===== src/rtl/maze_mem_arbiter_if.sv =====
// maze_mem_arbiter_if: requester handshakes and memory command/response bus
// shared by the maze memory arbiter. The arbiter connects through the slave
// modport; requesters, the memory model and benches use the master view.
interface maze_mem_arbiter_if #(
  parameter int AW = 8,
  parameter int DW = 1
);
  // Requester 0 (path-search controller) and requester 1 (loader/display)
  logic          req0;
  logic          req1;
  logic          we0;
  logic          we1;
  logic          lock0;
  logic          lock1;
  logic [AW-1:0] addr0;
  logic [AW-1:0] addr1;
  logic [DW-1:0] wdata0;
  logic [DW-1:0] wdata1;
  logic          gnt0;
  logic          gnt1;
  logic          rvalid0;
  logic          rvalid1;
  logic [DW-1:0] rdata0;
  logic [DW-1:0] rdata1;

  // Single-port memory command and response
  logic          cen;
  logic          WR;
  logic          RD;
  logic [AW-1:0] mem_addr;
  logic [DW-1:0] mem_wdata;
  logic [DW-1:0] mem_rdata;

  modport slave (
    input  req0, req1, we0, we1, lock0, lock1,
    input  addr0, addr1, wdata0, wdata1,
    output gnt0, gnt1, rvalid0, rvalid1, rdata0, rdata1,
    output cen, WR, RD, mem_addr, mem_wdata,
    input  mem_rdata
  );

  modport master (
    output req0, req1, we0, we1, lock0, lock1,
    output addr0, addr1, wdata0, wdata1,
    input  gnt0, gnt1, rvalid0, rvalid1, rdata0, rdata1,
    input  cen, WR, RD, mem_addr, mem_wdata,
    output mem_rdata
  );
endinterface


===== src/rtl/maze_mem_arbiter.sv =====
// maze_mem_arbiter: shares the single-port maze memory between the path-search
// controller (requester 0) and the loader/display port (requester 1).
// One access per cycle, round-robin between requesters, with a bounded lock
// that lets the owner run up to MAX_LOCK back-to-back accesses. Read data
// returns one cycle after the grant on the issuing requester's rvalid.
// Optional macro ARB_FIXED_PRIO_EN: requester 0 always wins an idle contest.
module maze_mem_arbiter #(
  parameter int AW       = 8,
  parameter int DW       = 1,
  parameter int MAX_LOCK = 16
) (
  input  logic               clk,
  input  logic               rst,
  maze_mem_arbiter_if.slave  bus
);

  localparam int CW = $clog2(MAX_LOCK + 1);

  typedef enum logic [1:0] {
    IDLE  = 2'd0,
    LOCK0 = 2'd1,
    LOCK1 = 2'd2
  } state_t;

  state_t        r_state;
  logic          r_last;
  logic [CW-1:0] r_lockCnt;
  logic          r_rvalid0;
  logic          r_rvalid1;

  logic          w_gnt0;
  logic          w_gnt1;
  logic          w_cen;
  logic          w_wr;
  logic          w_rd;
  logic [AW-1:0] w_memAddr;
  logic [DW-1:0] w_memWdata;
  logic          w_lockMore;

  // Grant decision: the lock owner is the only candidate, otherwise contest
  always_comb begin
    w_gnt0 = 1'b0;
    w_gnt1 = 1'b0;
    if (rst) begin
      case (r_state)
        IDLE: begin
          if (bus.req0 && bus.req1) begin
`ifdef ARB_FIXED_PRIO_EN
            w_gnt0 = 1'b1;
`else
            w_gnt0 = r_last;
            w_gnt1 = ~r_last;
`endif
          end else begin
            w_gnt0 = bus.req0;
            w_gnt1 = bus.req1;
          end
        end
        LOCK0:   w_gnt0 = bus.req0;
        LOCK1:   w_gnt1 = bus.req1;
        default: ;
      endcase
    end
  end

  // Memory command mux: the winner's request drives the memory this cycle
  always_comb begin
    w_cen      = 1'b0;
    w_wr       = 1'b0;
    w_rd       = 1'b0;
    w_memAddr  = {AW{1'b0}};
    w_memWdata = {DW{1'b0}};
    if (w_gnt0) begin
      w_cen      = 1'b1;
      w_wr       = bus.we0;
      w_rd       = ~bus.we0;
      w_memAddr  = bus.addr0;
      w_memWdata = bus.wdata0;
    end else if (w_gnt1) begin
      w_cen      = 1'b1;
      w_wr       = bus.we1;
      w_rd       = ~bus.we1;
      w_memAddr  = bus.addr1;
      w_memWdata = bus.wdata1;
    end
  end

  // The lock may continue only while the next grant stays within MAX_LOCK
  assign w_lockMore = (r_lockCnt < CW'(MAX_LOCK - 1));

  // Arbitration state, round-robin pointer, lock counter and read-return flags
  always_ff @(posedge clk or negedge rst) begin
    if (!rst) begin
      r_state   <= IDLE;
      r_last    <= 1'b1;
      r_lockCnt <= '0;
      r_rvalid0 <= 1'b0;
      r_rvalid1 <= 1'b0;
    end else begin
      r_rvalid0 <= w_gnt0 & ~bus.we0;
      r_rvalid1 <= w_gnt1 & ~bus.we1;
      if (w_gnt0) begin
        r_last <= 1'b0;
      end else if (w_gnt1) begin
        r_last <= 1'b1;
      end
      case (r_state)
        IDLE: begin
          if (w_gnt0 && bus.lock0) begin
            r_state   <= LOCK0;
            r_lockCnt <= CW'(1);
          end else if (w_gnt1 && bus.lock1) begin
            r_state   <= LOCK1;
            r_lockCnt <= CW'(1);
          end
        end
        LOCK0: begin
          if (w_gnt0 && bus.lock0 && w_lockMore) begin
            r_lockCnt <= r_lockCnt + CW'(1);
          end else begin
            r_state   <= IDLE;
            r_lockCnt <= '0;
          end
        end
        LOCK1: begin
          if (w_gnt1 && bus.lock1 && w_lockMore) begin
            r_lockCnt <= r_lockCnt + CW'(1);
          end else begin
            r_state   <= IDLE;
            r_lockCnt <= '0;
          end
        end
        default: begin
          r_state   <= IDLE;
          r_lockCnt <= '0;
        end
      endcase
    end
  end

  assign bus.gnt0      = w_gnt0;
  assign bus.gnt1      = w_gnt1;
  assign bus.cen       = w_cen;
  assign bus.WR        = w_wr;
  assign bus.RD        = w_rd;
  assign bus.mem_addr  = w_memAddr;
  assign bus.mem_wdata = w_memWdata;
  assign bus.rvalid0   = r_rvalid0;
  assign bus.rvalid1   = r_rvalid1;
  assign bus.rdata0    = bus.mem_rdata;
  assign bus.rdata1    = bus.mem_rdata;

endmodule


===== src/flat_wrapper.sv =====
// flat-port wrapper written by rule: the top's interface ports become plain ports
module maze_mem_arbiter_flat 
#(
  parameter int AW       = 8,
  parameter int DW       = 1,
  parameter int MAX_LOCK = 16
)
  (clk, rst, bus_req0, bus_req1, bus_we0, bus_we1, bus_lock0, bus_lock1, bus_addr0, bus_addr1, bus_wdata0, bus_wdata1, bus_gnt0, bus_gnt1, bus_rvalid0, bus_rvalid1, bus_rdata0, bus_rdata1, bus_cen, bus_WR, bus_RD, bus_mem_addr, bus_mem_wdata, bus_mem_rdata);
  maze_mem_arbiter_if #(.AW(AW), .DW(DW)) bus_i ();
  input  logic clk;
  input  logic rst;
  input wire logic [$bits(bus_i.req0)-1:0] bus_req0;
  input wire logic [$bits(bus_i.req1)-1:0] bus_req1;
  input wire logic [$bits(bus_i.we0)-1:0] bus_we0;
  input wire logic [$bits(bus_i.we1)-1:0] bus_we1;
  input wire logic [$bits(bus_i.lock0)-1:0] bus_lock0;
  input wire logic [$bits(bus_i.lock1)-1:0] bus_lock1;
  input wire logic [$bits(bus_i.addr0)-1:0] bus_addr0;
  input wire logic [$bits(bus_i.addr1)-1:0] bus_addr1;
  input wire logic [$bits(bus_i.wdata0)-1:0] bus_wdata0;
  input wire logic [$bits(bus_i.wdata1)-1:0] bus_wdata1;
  output wire logic [$bits(bus_i.gnt0)-1:0] bus_gnt0;
  output wire logic [$bits(bus_i.gnt1)-1:0] bus_gnt1;
  output wire logic [$bits(bus_i.rvalid0)-1:0] bus_rvalid0;
  output wire logic [$bits(bus_i.rvalid1)-1:0] bus_rvalid1;
  output wire logic [$bits(bus_i.rdata0)-1:0] bus_rdata0;
  output wire logic [$bits(bus_i.rdata1)-1:0] bus_rdata1;
  output wire logic [$bits(bus_i.cen)-1:0] bus_cen;
  output wire logic [$bits(bus_i.WR)-1:0] bus_WR;
  output wire logic [$bits(bus_i.RD)-1:0] bus_RD;
  output wire logic [$bits(bus_i.mem_addr)-1:0] bus_mem_addr;
  output wire logic [$bits(bus_i.mem_wdata)-1:0] bus_mem_wdata;
  input wire logic [$bits(bus_i.mem_rdata)-1:0] bus_mem_rdata;
  assign bus_i.req0 = bus_req0;
  assign bus_i.req1 = bus_req1;
  assign bus_i.we0 = bus_we0;
  assign bus_i.we1 = bus_we1;
  assign bus_i.lock0 = bus_lock0;
  assign bus_i.lock1 = bus_lock1;
  assign bus_i.addr0 = bus_addr0;
  assign bus_i.addr1 = bus_addr1;
  assign bus_i.wdata0 = bus_wdata0;
  assign bus_i.wdata1 = bus_wdata1;
  assign bus_gnt0 = bus_i.gnt0;
  assign bus_gnt1 = bus_i.gnt1;
  assign bus_rvalid0 = bus_i.rvalid0;
  assign bus_rvalid1 = bus_i.rvalid1;
  assign bus_rdata0 = bus_i.rdata0;
  assign bus_rdata1 = bus_i.rdata1;
  assign bus_cen = bus_i.cen;
  assign bus_WR = bus_i.WR;
  assign bus_RD = bus_i.RD;
  assign bus_mem_addr = bus_i.mem_addr;
  assign bus_mem_wdata = bus_i.mem_wdata;
  assign bus_i.mem_rdata = bus_mem_rdata;
  maze_mem_arbiter #(.AW(AW), .DW(DW), .MAX_LOCK(MAX_LOCK)) u_core (.clk(clk), .rst(rst), .bus(bus_i));
endmodule

===== config.mk =====
export PLATFORM = asap7
export DESIGN_NAME = maze_mem_arbiter_flat
export DESIGN_NICKNAME = d
export VERILOG_FILES = /design/src/rtl/maze_mem_arbiter_if.sv /design/src/rtl/maze_mem_arbiter.sv /design/src/flat_wrapper.sv
export SDC_FILE = /design/constraint.sdc
export NUM_CORES = 1
export LEC_CHECK = 0
export BUFFER_PORTS_ARGS = -buffer_cell BUFx2_ASAP7_75t_R
export CORE_MARGIN = 1.2
export CORE_UTILIZATION = 48
export CORNER = WC
export DETAILED_ROUTE_END_ITERATION = 8
export HOLD_SLACK_MARGIN = 6.0
export PLACE_DENSITY_LB_ADDON = 0.15
export SLEW_MARGIN = 20
export SYNTH_ARGS = -nofsm -noshare
export SYNTH_HDL_FRONTEND = slang
export SYNTH_SLANG_ARGS = --single-unit

===== constraint.sdc =====
# times in ps, capacitances in fF
create_clock -name clk -period 630 [get_ports clk]
set_input_delay 189 -clock clk [delete_from_list [all_inputs] [get_ports clk]]
set_output_delay 189 -clock clk [all_outputs]
set_load 2 [all_outputs]

* After elaboration in Yosys (flattened, before gate mapping)
Cells that the tools add are included.
** Word-level totals
- Register bits after elaboration :: 10
- Output and inout port bits :: 18
- Input bits :: 27
- Logic and storage cells :: 53
** Cells by class
- Multiplexer cells :: 28
- Bitwise gates (word level) :: 5
- $lt $le $gt $ge :: 1
- Reduce and logical (&&, ||, !) cells :: 8
- $add $sub $neg :: 1
- Equal/unequal tests :: 5
** Operators by type and width (count)
- 2-to-1 mux 5 bit :: 4
- 2-to-1 mux 8 bit :: 2
- one-hot mux 5 bit (3 select lines) :: 1
- 2-to-1 mux 1 bit :: 14
- 2-to-1 mux 2 bit :: 4
- one-hot mux 2 bit (3 select lines) :: 1
- adder 5 x 1 -> 5 bit (second input constant) :: 1
- logical AND 1 bit :: 5
- < comparator 5 x 4 -> 1 bit (second input constant) :: 1
- inequality test 2 bit (second input constant) :: 2
- one-hot mux 1 bit (2 select lines) :: 2
- inequality test 3 x 1 -> 1 bit (second input constant) :: 1
- NOT 1 bit :: 3
- AND reduction 3 bit :: 1
- bitwise AND 1 bit :: 2
- equality test 2 x 1 -> 1 bit (second input constant) :: 1
- equality test 2 bit (second input constant) :: 1
- zero test 2 bit :: 1
- nonzero test 2 bit :: 1

* Depth between registers and ports, before layout
Gate-level depths: netlist of the first run.
- Depth after elaboration :: 8
- Depth in mapped cells :: 5
- Mapped depth without buffers :: 4

* Worst setup path before layout of the first run
No wires, ideal clock.
- Kind :: input -> output
- Start :: input rst
- End :: output bus_mem_addr[0]
- Cell stages on the path :: 4
- Buffers on the path :: 1
- Arrival time :: 359.4 ps
- Data required time :: 441.0 ps
- Path slack :: 81.6 ps
- Cell sequence :: AND3x1 OA21x2 BUFx2 AO22x1
** Between the ends
- Cells in the longest elaborated chain, start to end :: 3
- Elaborated cells on any way between the ends :: 4
- Classes of those cells :: mux (4)
** RTL lines
- from (decl) :: line flat_wrapper.sv:11 : input logic rst;
- 2-to-1 mux 1 bit :: line maze_mem_arbiter.sv:44 : if (rst) begin
- via bus_gnt1 :: line flat_wrapper.sv:23 : output wire logic [$bits(bus_i.gnt1)-1:0] bus_gnt1;
- 2-to-1 mux 8 bit :: line maze_mem_arbiter.sv:79 : end else if (w_gnt1) begin
- 2-to-1 mux 8 bit :: line maze_mem_arbiter.sv:73 : if (w_gnt0) begin
- to (decl) :: line flat_wrapper.sv:31 : output wire logic [$bits(bus_i.mem_addr)-1:0] bus_mem_addr;
The timed path passes the listed nets, and every way through them passes these cells.

* Final worst setup path of the first run
- Start :: input bus_req1
- End :: output bus_RD
** Between the ends
- Cells in the longest elaborated chain, start to end :: 6
- Elaborated cells on any way between the ends :: 9
- Classes of those cells :: mux (8); reduce/logical (1)
** RTL lines
- from (decl) :: line flat_wrapper.sv:13 : input wire logic [$bits(bus_i.req1)-1:0] bus_req1;
- logical AND 1 bit :: line maze_mem_arbiter.sv:47 : if (bus.req0 && bus.req1) begin
- 2-to-1 mux 1 bit :: line maze_mem_arbiter.sv:47
- one-hot mux 1 bit (2 select lines) :: line maze_mem_arbiter.sv:45 : case (r_state)
- 2-to-1 mux 1 bit :: line maze_mem_arbiter.sv:44
- 2-to-1 mux 1 bit :: line maze_mem_arbiter.sv:79
- 2-to-1 mux 1 bit (*) :: line maze_mem_arbiter.sv:73
- to (decl) :: line flat_wrapper.sv:30 : output wire logic [$bits(bus_i.RD)-1:0] bus_RD;
Mark *: on every way between the ends. The rest lies on a longest branch, timed or not.

==> out/metrics.yaml, run 1 <==
outcome: "finished clean"
multi_input_area_sq_um: 5.58
grt_pass1_wl_microns: 387
yosys.area.top_type_share: 0.338
async_flop_share: 1.00
nets: 151
final-hold-violation-count: 0
synth_comb_area_leader: "compound AO/OA/AOI/OAI gates"
num_antenna_cells: 0
cts_buffers: 3
rsz0062_at_grt: "no"
ctsRootBufferMaster: "BUFx2"
synth_top_cells_by_count: "AO22x1 (11), INVx1 (10), DFFASRHQNx1 (9), AND2x2 (5), OA211x2 (5)"
dieWidth_microns: 6.98
wl_m4_microns: 48
core_area_sq_um: 19.6
io_pins: 45
seq_area_sq_um: 3.41
m3WireLength_microns: 93
drive_gt1_frac: 0.537
synth_most_common_cell: "AO22x1"
clock_path_buffers: 2
grt_pass1_vias: 885
die_y_microns: 6.98
vias: 903
start_kind: "input port"
worst_setup_path_end_kind: "output port"
tightest_slew_ps: 123
required_ps: 441
design_area_sq_um: 14.2
synth_fa_ha_area_frac: 0
crit_fanout: 13
num-fill-cells: 118
ant_nets: 0
drt_wl_total_microns: 230
rows: 16
final.setup.tns_ps: 0
period_minus_slack_ps: 618
wire_per_inst_microns: 1.48
avgSynthCellArea_sq_um: 0.135
worstSetupPathType: "in -> out"
dr.pass1.iters: 2
synthSimpleGateAreaFrac: 0.228
hold_path_class: "reg -> reg"
ff2ff_path_depth: 5
finClkSkew_ps: 3.82
clk_latency_ps: 56
drv_slew: 0
synth_xor_xnor_area_share: 0
wl_m2_microns: 75
postLayoutCoreUtil: 0.724
place_area_sq_um: 13.9
post-route-drc-count: 0
power.density_nw_per_um2: 2310
holdBufCountCts: 0
max-cap-violations: 0
ir_drop_mv: 1.13
cts_setup_buffers: 0
critPathArrivalTime_ps: 429
clock.fmax_ghz: 1.62
clk_pin_slew_ps: 27
port_buffers: 41
ys_warn_count: 1
place.gp.congestion: 0.486
area_growth_syn_to_layout_pct: 40.6
synthCells: 75
grt_use_total: 0.0620
post-route-period-util: 0.980
yosys.area.top_type: "DFFASRHQNx1"
synth_cell_types: 23
dpl.hpwl_microns: 203
ys_ff_latch: 9
cts_resized: 0
worstHoldPathCells: 1
slew_headroom: 0.617
ys_seq_area_frac: 0.338
setup_viol: 0
die_area_sq_um: 48.8
vias_per_cell: 5.83
grt-ovfl-total: 0
clock_sinks: 9
start_util: 0.515
top_layer_used: "M5"
synthFlopType: "DFFASRHQNx1"
syn_area_sq_um: 10.1
synth_area_leaders: "DFFASRHQNx1 (34%), AO22x1 (14%), OA211x2 (5.8%), AND2x2 (4.3%), INVx1 (4.3%)"
drtIter0Drc: 20
cts_max_level: 1
grt_start_max_net_pins: 14
synth_compound_area_frac: 0.325
tritoncts: "built"
total_leakage_power_nw: 150
## cell families (layout without fill, tap and decap cells)
kind of cell	after synthesis	after routing
compound gates	25	25
buf+inv	17	57
flops	9	9
other cells	1	9
simple gates	23	23
## stage by stage
stage          hold WS [ps]  power (W)  cells  worst slack (ps)
2_1_floorplan           100  0.0000190     83              81.6
3_3_place_gp            104  0.0000234    151              15.3
3_5_place_dp            107  0.0000235    151              12.5
4_1_cts                 107  0.0000329    155              12.4
5_1_grt                 111  0.0000342    155              2.51
6_report                108  0.0000327    155              12.4
## layer usage
metal,GRT usage,up-vias
M7,0,-
M6,0,0
M5,0.0259,0
M4,0.0681,18
M3,0.104,77
M2,0.113,457
M1,-,351
## worst max-delay path, stage by stage
cell and delay [ps]:
BUFx2 33, NAND3x2 23, AND4x2 82, AND2x2 44
OR2x2 28, BUFx2 29
## area by class of cell
type / count / area share
well taps: 32 / 0.0658
flip-flops and latches: 9 / 0.240
clock buffers: 4 / 0.0206
inverters: 10 / 0.0308
multi-input cells: 48 / 0.394
tie cells: 9 / 0.0277
repair buffers: 43 / 0.221
## worst paths after layout
kind,from,end,slack [ps]
min reg2reg,u_core.r_lockCnt[0],u_core.r_lockCnt[0],108
max reg2reg,u_core.r_state[0],u_core.r_lockCnt[0],201
min,u_core.r_lockCnt[0],u_core.r_lockCnt[0],108
min in group asynchronous,rst,u_core.r_lockCnt[2],163
max,bus_req1,bus_RD,12
max in group asynchronous,rst,u_core.r_last,420
## where the power goes
| group | switching, W | total (W) | internal (W) |
|---|---|---|---|
| logic | 0.00000543 | 0.0000116 | 0.00000603 |
| registers | 0.00000169 | 0.0000117 | 0.0000100 |
| clock network | 0.00000445 | 0.00000944 | 0.00000499 |
| total | 0.0000116 | 0.0000327 | 0.0000210 |
## sequential cells by signal (all words and copies together), names as in the netlist
signal,cells
u_core.bus.rvalid0,1
u_core.bus.rvalid1,1
u_core.r_last,1
u_core.r_lockCnt,4
u_core.r_state,2
## cell usage in the layout, fill, tap and decap left out
cell type	netlist	routed
INVx1	10	10
AO22x1	11	11
DFFASRHQNx1	9	9
NOR2x1	4	4
AND3x1	2	2
AO221x1	2	2
NAND3x2	1	1
AND4x2	2	2
OA21x2	2	2
OA211x2	5	5
AO211x2	1	1
AOI22x1	1	1
TIEHIx1	1	9
AND2x2	5	5
BUFx2	4	47
OAI21x1	1	1
AND4x1	2	2
OR2x2	3	3
AO21x1	1	1
AOI211x1	1	1
NAND2x1	4	4
(Power assumes the default switching activity.)
==> inputs of run 2 (changes only) <==
--- a/config.mk
+++ b/config.mk
@@ -5,9 +5,10 @@
 export SDC_FILE = /design/constraint.sdc
 export NUM_CORES = 1
 export LEC_CHECK = 0
+export ABC_AREA = 1
 export BUFFER_PORTS_ARGS = -buffer_cell BUFx2_ASAP7_75t_R
 export CORE_MARGIN = 1.2
-export CORE_UTILIZATION = 48
+export CORE_UTILIZATION = 52
 export CORNER = WC
 export DETAILED_ROUTE_END_ITERATION = 8
 export HOLD_SLACK_MARGIN = 6.0
==> run 2 against run 1 <==
Against the previous run:
- final cell count up 14%
- worst hold slack better by 8.8 ps
- setup slack better by 18 ps
- core utilization down 3.9 points
- first-iteration DRC count up 60%
- register-to-register slack better by 35 ps
- sequential power up 63%
==> out/metrics.yaml, run 2 <==
outcome: "finished clean"
ys_warn_count: 1  # unchanged
max-cap-violations: 0  # unchanged
final_common_cell: "BUFx2"
hold_path_class: "reg -> reg"
place.gp.congestion: 0.470  # -3.4%
dr.pass1.iters: 2  # unchanged
ys_seq_area_frac: 0.261  # -0.0776
pwr-share-clk: 0.126  # -0.162
grt_use_m4: 0.0304  # -0.0377
die_y_microns: 7.42  # +6.2%
post-route-drc-count: 0  # unchanged
synthCells: 98  # +31%
clock_path_buffers: 2  # unchanged
avgSynthCellArea_sq_um: 0.134  # -0.68%
power.switching_w: 0.0000346  # +200%
drv_slew: 0  # unchanged
power.internal_w: 0.0000405  # +92%
path_cells: "BUFx2, NAND3x2, INVx2, BUFx3, AO32x1, BUFx2"
seq_area_sq_um: 3.41  # unchanged
power.density_nw_per_um2: 4550  # +97%
ctsRootBufferMaster: "BUFx2"
clock_sinks: 9  # unchanged
grt_start_max_net_pins: 15  # +1
synthFlopType: "DFFASRHQNx1"
tritoncts: "built"
crit_fanout: 10  # -3
core_area_sq_um: 24.1  # +23%
rows: 18  # +2
placedCellCount: 170  # +13%
critPathArrivalTime_ps: 410  # -18 ps
drive_gt1_frac: 0.539  # +0.00242
synth_most_common_cell: "INVx1"
vias: 977  # +8.2%
vias_per_cell: 5.52  # -5.3%
area_growth_syn_to_layout_pct: 26.3
fin_cells: 177  # +14%
use_m3: 0.113  # +0.00841
nets: 169  # +12%
period_minus_slack_ps: 599  # -18.3 ps
final.setup.tns_ps: 0  # unchanged
clk_pin_slew_ps: 25  # -3 ps
cts_buffers: 3  # unchanged
start_kind: "input port"
drt_wl_total_microns: 246  # +7.0%
setup_viol: 0  # unchanged
grt_pass1_vias: 1003  # +13%
yosys.area.top_type_share: 0.261  # -0.0776
slew_headroom: 0.559  # -0.0580
tightest_slew_ps: 141  # +18.6 ps
ys_ff_latch: 9  # unchanged
seq_power_share: 0.254  # -0.104
p_total_w: 0.0000752  # +130%
largest_reg_flops: 4  # unchanged
die_area_sq_um: 55.0  # +13%
cp_slowest_cell: "AO32x1"
grt_use_total: 0.0576  # -0.00443
cts_max_level: 1  # unchanged
layout_common_cells: "BUFx2 (50), INVx1 (13), AO32x1 (10), DFFASRHQNx1 (9), TIEHIx1 (9)"
final-hold-violation-count: 0  # unchanged
num_antenna_cells: 0  # unchanged
clock.fmax_ghz: 1.67  # +3.0%
synth_top_cells_by_count: "INVx1 (13), AO32x1 (10), DFFASRHQNx1 (9), BUFx2 (8)"
required_ps: 441  # about the same
drtIter0Drc: 32  # +60%
swShare: 0.460  # +0.107
total_leakage_power_nw: 176  # +18%
ir_drop_mv: 1.74  # +54%
port_buffers: 41  # unchanged
dieWidth_microns: 7.42  # +6.2%
synth_cell_types: 25  # +8.7%
reg_top3: "u_core.r_lockCnt (4), u_core.r_state (2)"
critPathMostFrequentCell: "BUFx2"
grt-ovfl-total: 0  # unchanged
slowest_delay_ps: 51  # -31 ps
grt_pass1_wl_microns: 419  # +8.3%
worstSetupPathType: "in -> out"
cts_resized: 0  # unchanged
top_register: "u_core.r_lockCnt"
ant_nets: 0  # unchanged
grt_most_used_layer: "M3"
syn_area_sq_um: 13.1  # +30%
dpl.hpwl_microns: 223  # +9.9%
p_comb_frac: 0.620  # +0.266
synth_area_leaders: "DFFASRHQNx1 (26%), AO32x1 (8.9%), NAND3x2 (6.7%), NOR2x2 (5.6%), OAI21x1 (5.3%)"
async_flop_share: 1.00  # unchanged
finClkSkew_ps: 5.45  # +1.63 ps
num-fill-cells: 139  # +18%
yosys.area.top_type: "DFFASRHQNx1"
multi_input_area_sq_um: 7.17  # +28%
io_pins: 45  # unchanged
rsz0062_at_grt: "no"
wire_per_inst_microns: 1.39  # -6.3%
clk_latency_ps: 57  # about the same
grtUsagem2: 0.100  # -0.0125
start_util: 0.542  # +0.0274
post-route-period-util: 0.951  # -0.0290
worst_setup_path_end_kind: "output port"
holdWs_ps: 116  # +8.76 ps
run 2: cell count changes after synthesis, sizes merged, moves of 6 or more:
cell,delta
AO22,-11
AO32,+10
BUF,+10
NAND2,+6
run 2: cell type report:
cell class / count / share of cell area
Clock buffer: 4 / 0.0176
Multi-Input combinational cell: 56 / 0.434
Inverter: 15 / 0.0414
Tie cell: 9 / 0.0238
Sequential cell: 9 / 0.206
Timing Repair Buffer: 48 / 0.213
Tap cell: 36 / 0.0635
run 2: path summary, 6_finish.rpt:
check,start,to,slack (ps),cells past startpoint
hold / removal,u_core.r_lockCnt[1],u_core.r_lockCnt[1],116,2
setup / recovery,rst,bus_mem_wdata,31,6
hold reg to reg,u_core.r_lockCnt[1],u_core.r_lockCnt[1],116,2
max in group asynchronous,rst,u_core.r_last,405,2
setup reg to reg,u_core.r_state[1],u_core.r_lockCnt[1],236,7
min in group asynchronous,rst,u_core.r_lockCnt[3],174,2
run 2: routing by layer:
| layer | wire length [microns] | up-vias |
|---|---|---|
| M3 | 116 | 65 |
| M6 | 0 | 0 |
| M1 | - | 383 |
| M7 | 0 | - |
| M4 | 20 | 38 |
| M2 | 75 | 489 |
| M5 | 33 | 2 |
run 2: logic make-up after synthesis:
family,Yosys count,synth area share
and+or+nand+nor,32,0.329
buffers and inverters,32,0.188
AOI/OAI and AO/OA,21,0.183
DFF,9,0.261
xor gates and xnor gates,3,0.0367
other,1,0.00334
run 2: power by group through the flow:
stage | combinational (W) | sequential, W | clock [W]
2_1_floorplan | 0.0000458 | 0.0000180 | 0
3_3_place_gp | 0.0000426 | 0.0000214 | 0
3_5_place_dp | 0.0000429 | 0.0000214 | 0
4_1_cts | 0.0000430 | 0.0000212 | 0.00000977
5_1_grt | 0.0000487 | 0.0000196 | 0.0000105
6_report | 0.0000466 | 0.0000191 | 0.00000947
run 2: worst max-delay path, delay by kind of cell:
kind,cells,cell delay [ps]
AO/OA/AOI/OAI,1,51
buffers and inverters,4,135
AND/OR/NAND/NOR,1,33
run 2: metrics by stage:
step	setup WS, ps	area, sq um	utilization
6_report	30.6	16.5	0.685
5_1_grt	8.01	16.5	0.685
4_1_cts	14.8	16.3	0.675
3_5_place_dp	28.8	16.0	0.663
3_3_place_gp	31.1	16.0	0.663
2_1_floorplan	80.1	13.4	-
run 2: what timing repair did:
action,in CTS,in global routing
setup buffers,0,3
hold buffers,0,0
endpoints found under the setup margin,0,4
==> inputs of run 3 (changes only) <==
--- a/config.mk
+++ b/config.mk
@@ -5,10 +5,9 @@
 export SDC_FILE = /design/constraint.sdc
 export NUM_CORES = 1
 export LEC_CHECK = 0
-export ABC_AREA = 1
 export BUFFER_PORTS_ARGS = -buffer_cell BUFx2_ASAP7_75t_R
 export CORE_MARGIN = 1.2
-export CORE_UTILIZATION = 52
+export CORE_UTILIZATION = 45
 export CORNER = WC
 export DETAILED_ROUTE_END_ITERATION = 8
 export HOLD_SLACK_MARGIN = 6.0
==> constraint.sdc (replaced) <==
# times in ps, capacitances in fF
create_clock -name clk -period 600 [get_ports clk]
set_input_delay 180 -clock clk [delete_from_list [all_inputs] [get_ports clk]]
set_output_delay 180 -clock clk [all_outputs]
set_load 2 [all_outputs]
==> run 3 against run 2 <==
Against the previous run:
- combinational power decreased by 72%
- worst hold slack got worse by 7.4 ps
- clock-buffer cell count is the same
- via count down 8.2%
- critical path depth unchanged
- routed wire length increased by 1.2%
- critical endpoint unchanged
- largest power group unchanged
==> out/metrics.yaml, run 3 (synthesis gave the netlist of run 1 again) <==
postLayoutCoreUtil: 0.729  # +0.0441
clock.fmax_ghz: 1.70
tightest_slew_ps: 106  # -35.4 ps
crit_fanout: 10  # unchanged
final_common_cell: "BUFx2"
setup_viol: 0  # unchanged
start_kind: "input port"
dr.pass1.iters: 2  # unchanged
final-hold-violation-count: 0  # unchanged
post-route-period-util: 0.980
grt-ovfl-total: 0  # unchanged
dieWidth_microns: 7.14  # -3.8%
io_pins: 45  # unchanged
worstSetupPathType: "in -> out"
slew_headroom: 0.669  # +0.110
ir_drop_mv: 1.26  # -28%
grt_pass1_vias: 896  # -11%
period_minus_slack_ps: 588
ctsRootBufferMaster: "BUFx2"
rr_startpoint: "u_core.r_last"
worst_setup_path_end_kind: "output port"
dpl.hpwl_microns: 216  # -2.8%
wl_m2_microns: 77  # +2.7%
core_area_sq_um: 20.1  # -17%
place.gp.congestion: 0.539  # +15%
holdBufCountCts: 0  # unchanged
die_y_microns: 7.14  # -3.8%
drive_gt1_frac: 0.551  # +0.0122
grt_start_max_net_pins: 12  # -3
layout_common_cells: "BUFx2 (49), AO22x1 (11), INVx1 (10), DFFASRHQNx1 (9), TIEHIx1 (9)"
grt_use_total: 0.0614  # +0.00388
total_leakage_power_nw: 161  # -8.5%
nets: 155  # -8.3%
fin_cells: 159  # -10%
startpoint: "bus_req1"
final.setup.tns_ps: 0  # unchanged
finClkSkew_ps: 4.31  # -1.14 ps
clk_latency_ps: 56  # about the same
area_growth_syn_to_layout_pct: 44.9
die_area_sq_um: 50.9  # -7.5%
start_util: 0.503  # -0.0394
power.density_nw_per_um2: 2400  # -47%
wire_per_inst_microns: 1.57  # +13%
required_ps: 420  # -21 ps
placedCellCount: 153  # -10%
cts_max_level: 1  # unchanged
ant_nets: 0  # unchanged
drtIter0Drc: 35  # +9.4%
min_from: "u_core.r_lockCnt[0]"
critPathArrivalTime_ps: 408  # -2 ps
clock_sinks: 9  # unchanged
clock_path_buffers: 2  # unchanged
outcome: "finished clean"
holdWs_ps: 109  # -7.41 ps
clk_pin_slew_ps: 27  # +3 ps
max-cap-violations: 0  # unchanged
m3WireLength_microns: 108  # -6.9%
drt_wl_total_microns: 249  # +1.2%
tritoncts: "built"
drv_slew: 0  # unchanged
rsz0062_at_grt: "no"
hold_path_class: "reg -> reg"
final.setup.worst_slack_ps: 11.8  # -18.8 ps
top_register: "u_core.r_lockCnt"
post-route-drc-count: 0  # unchanged
rows: 16  # -2
reg_top3: "u_core.r_lockCnt (4), u_core.r_state (2)"
port_buffers: 41  # unchanged
vias_per_cell: 5.64  # +2.2%
cts_buffers: 3  # unchanged
grt_pass1_wl_microns: 392  # -6.4%
pre_cts_slack_ps: 8.60  # -20.2 ps
num_antenna_cells: 0  # unchanged
wl_m4_microns: 55  # +180%
largest_reg_flops: 4  # unchanged
vias: 897  # -8.2%
==> run 3: cell count changes in the layout (fill, tap and decap cells not counted), moves of 3 or more <==
cell / delta
AO22x1: +11
AO32x1: -10
NOR2x2: -5
OA211x2: +5
OAI21x1: -5
NAND2x2: -4
AOI21x1: -3
INVx1: -3
OR2x2: +3
==> run 3: area by class of cell <==
class / count / area (sq um)
clock buffers: 4 / 0.292
fillers: 116 / 5.44
inverters: 10 / 0.437
multi-input cells: 48 / 5.58
flip-flops and latches: 9 / 3.41
well taps: 32 / 0.933
tie cells: 9 / 0.394
repair buffers: 47 / 3.57
==> run 3: layer usage <==
layer | track usage | vias up | part of all wire
M4 | 0.0751 | 13 | 0.22
M5 | 0.0161 | 0 | 0.028
M2 | 0.105 | 449 | 0.31
M7 | 0 | - | 0
M6 | 0 | 0 | 0
M3 | 0.110 | 76 | 0.43
M1 | - | 359 | -
==> run 3: path summary, 6_finish.rpt <==
kind                                        to  slack, ps  cells past startpoint
max                              bus_mem_wdata         12                      6
min                        u_core.r_lockCnt[0]        109                      1
max reg2reg                u_core.r_lockCnt[0]        208                      5
min reg2reg                u_core.r_lockCnt[0]        109                      1
max in group asynchronous        u_core.r_last        416                      2
min in group asynchronous  u_core.r_lockCnt[2]        145                      2
==> run 3: worst max-delay path, stage by stage <==
cell and delay [ps]:
BUFx2 33, NAND3x2 23, AND4x2 68, BUFx6f 35
AO22x1 35, BUFx2 33
==> run 3: through the flow <==
| step | area, sq um | total power [W] |
|---|---|---|
| 2_1_floorplan | 10.4 | 0.0000200 |
| 3_3_place_gp | 14.2 | 0.0000252 |
| 3_5_place_dp | 14.2 | 0.0000253 |
| 4_1_cts | 14.5 | 0.0000352 |
| 5_1_grt | 14.6 | 0.0000367 |
| 6_report | 14.6 | 0.0000352 |
==> run 3: where the power goes <==
group	total [W]	internal (W)	switching (W)
sequential	0.0000123	0.0000105	0.00000173
clock	0.00000981	0.00000524	0.00000457
combinational	0.0000131	0.00000692	0.00000603
total	0.0000352	0.0000227	0.0000123
==> run 3: timing repair <==
item,in CTS,in global routing
setup buffers,0,2
gates resized for setup,0,0
endpoints found under the hold margin,0,0
endpoints found under the setup margin,0,10
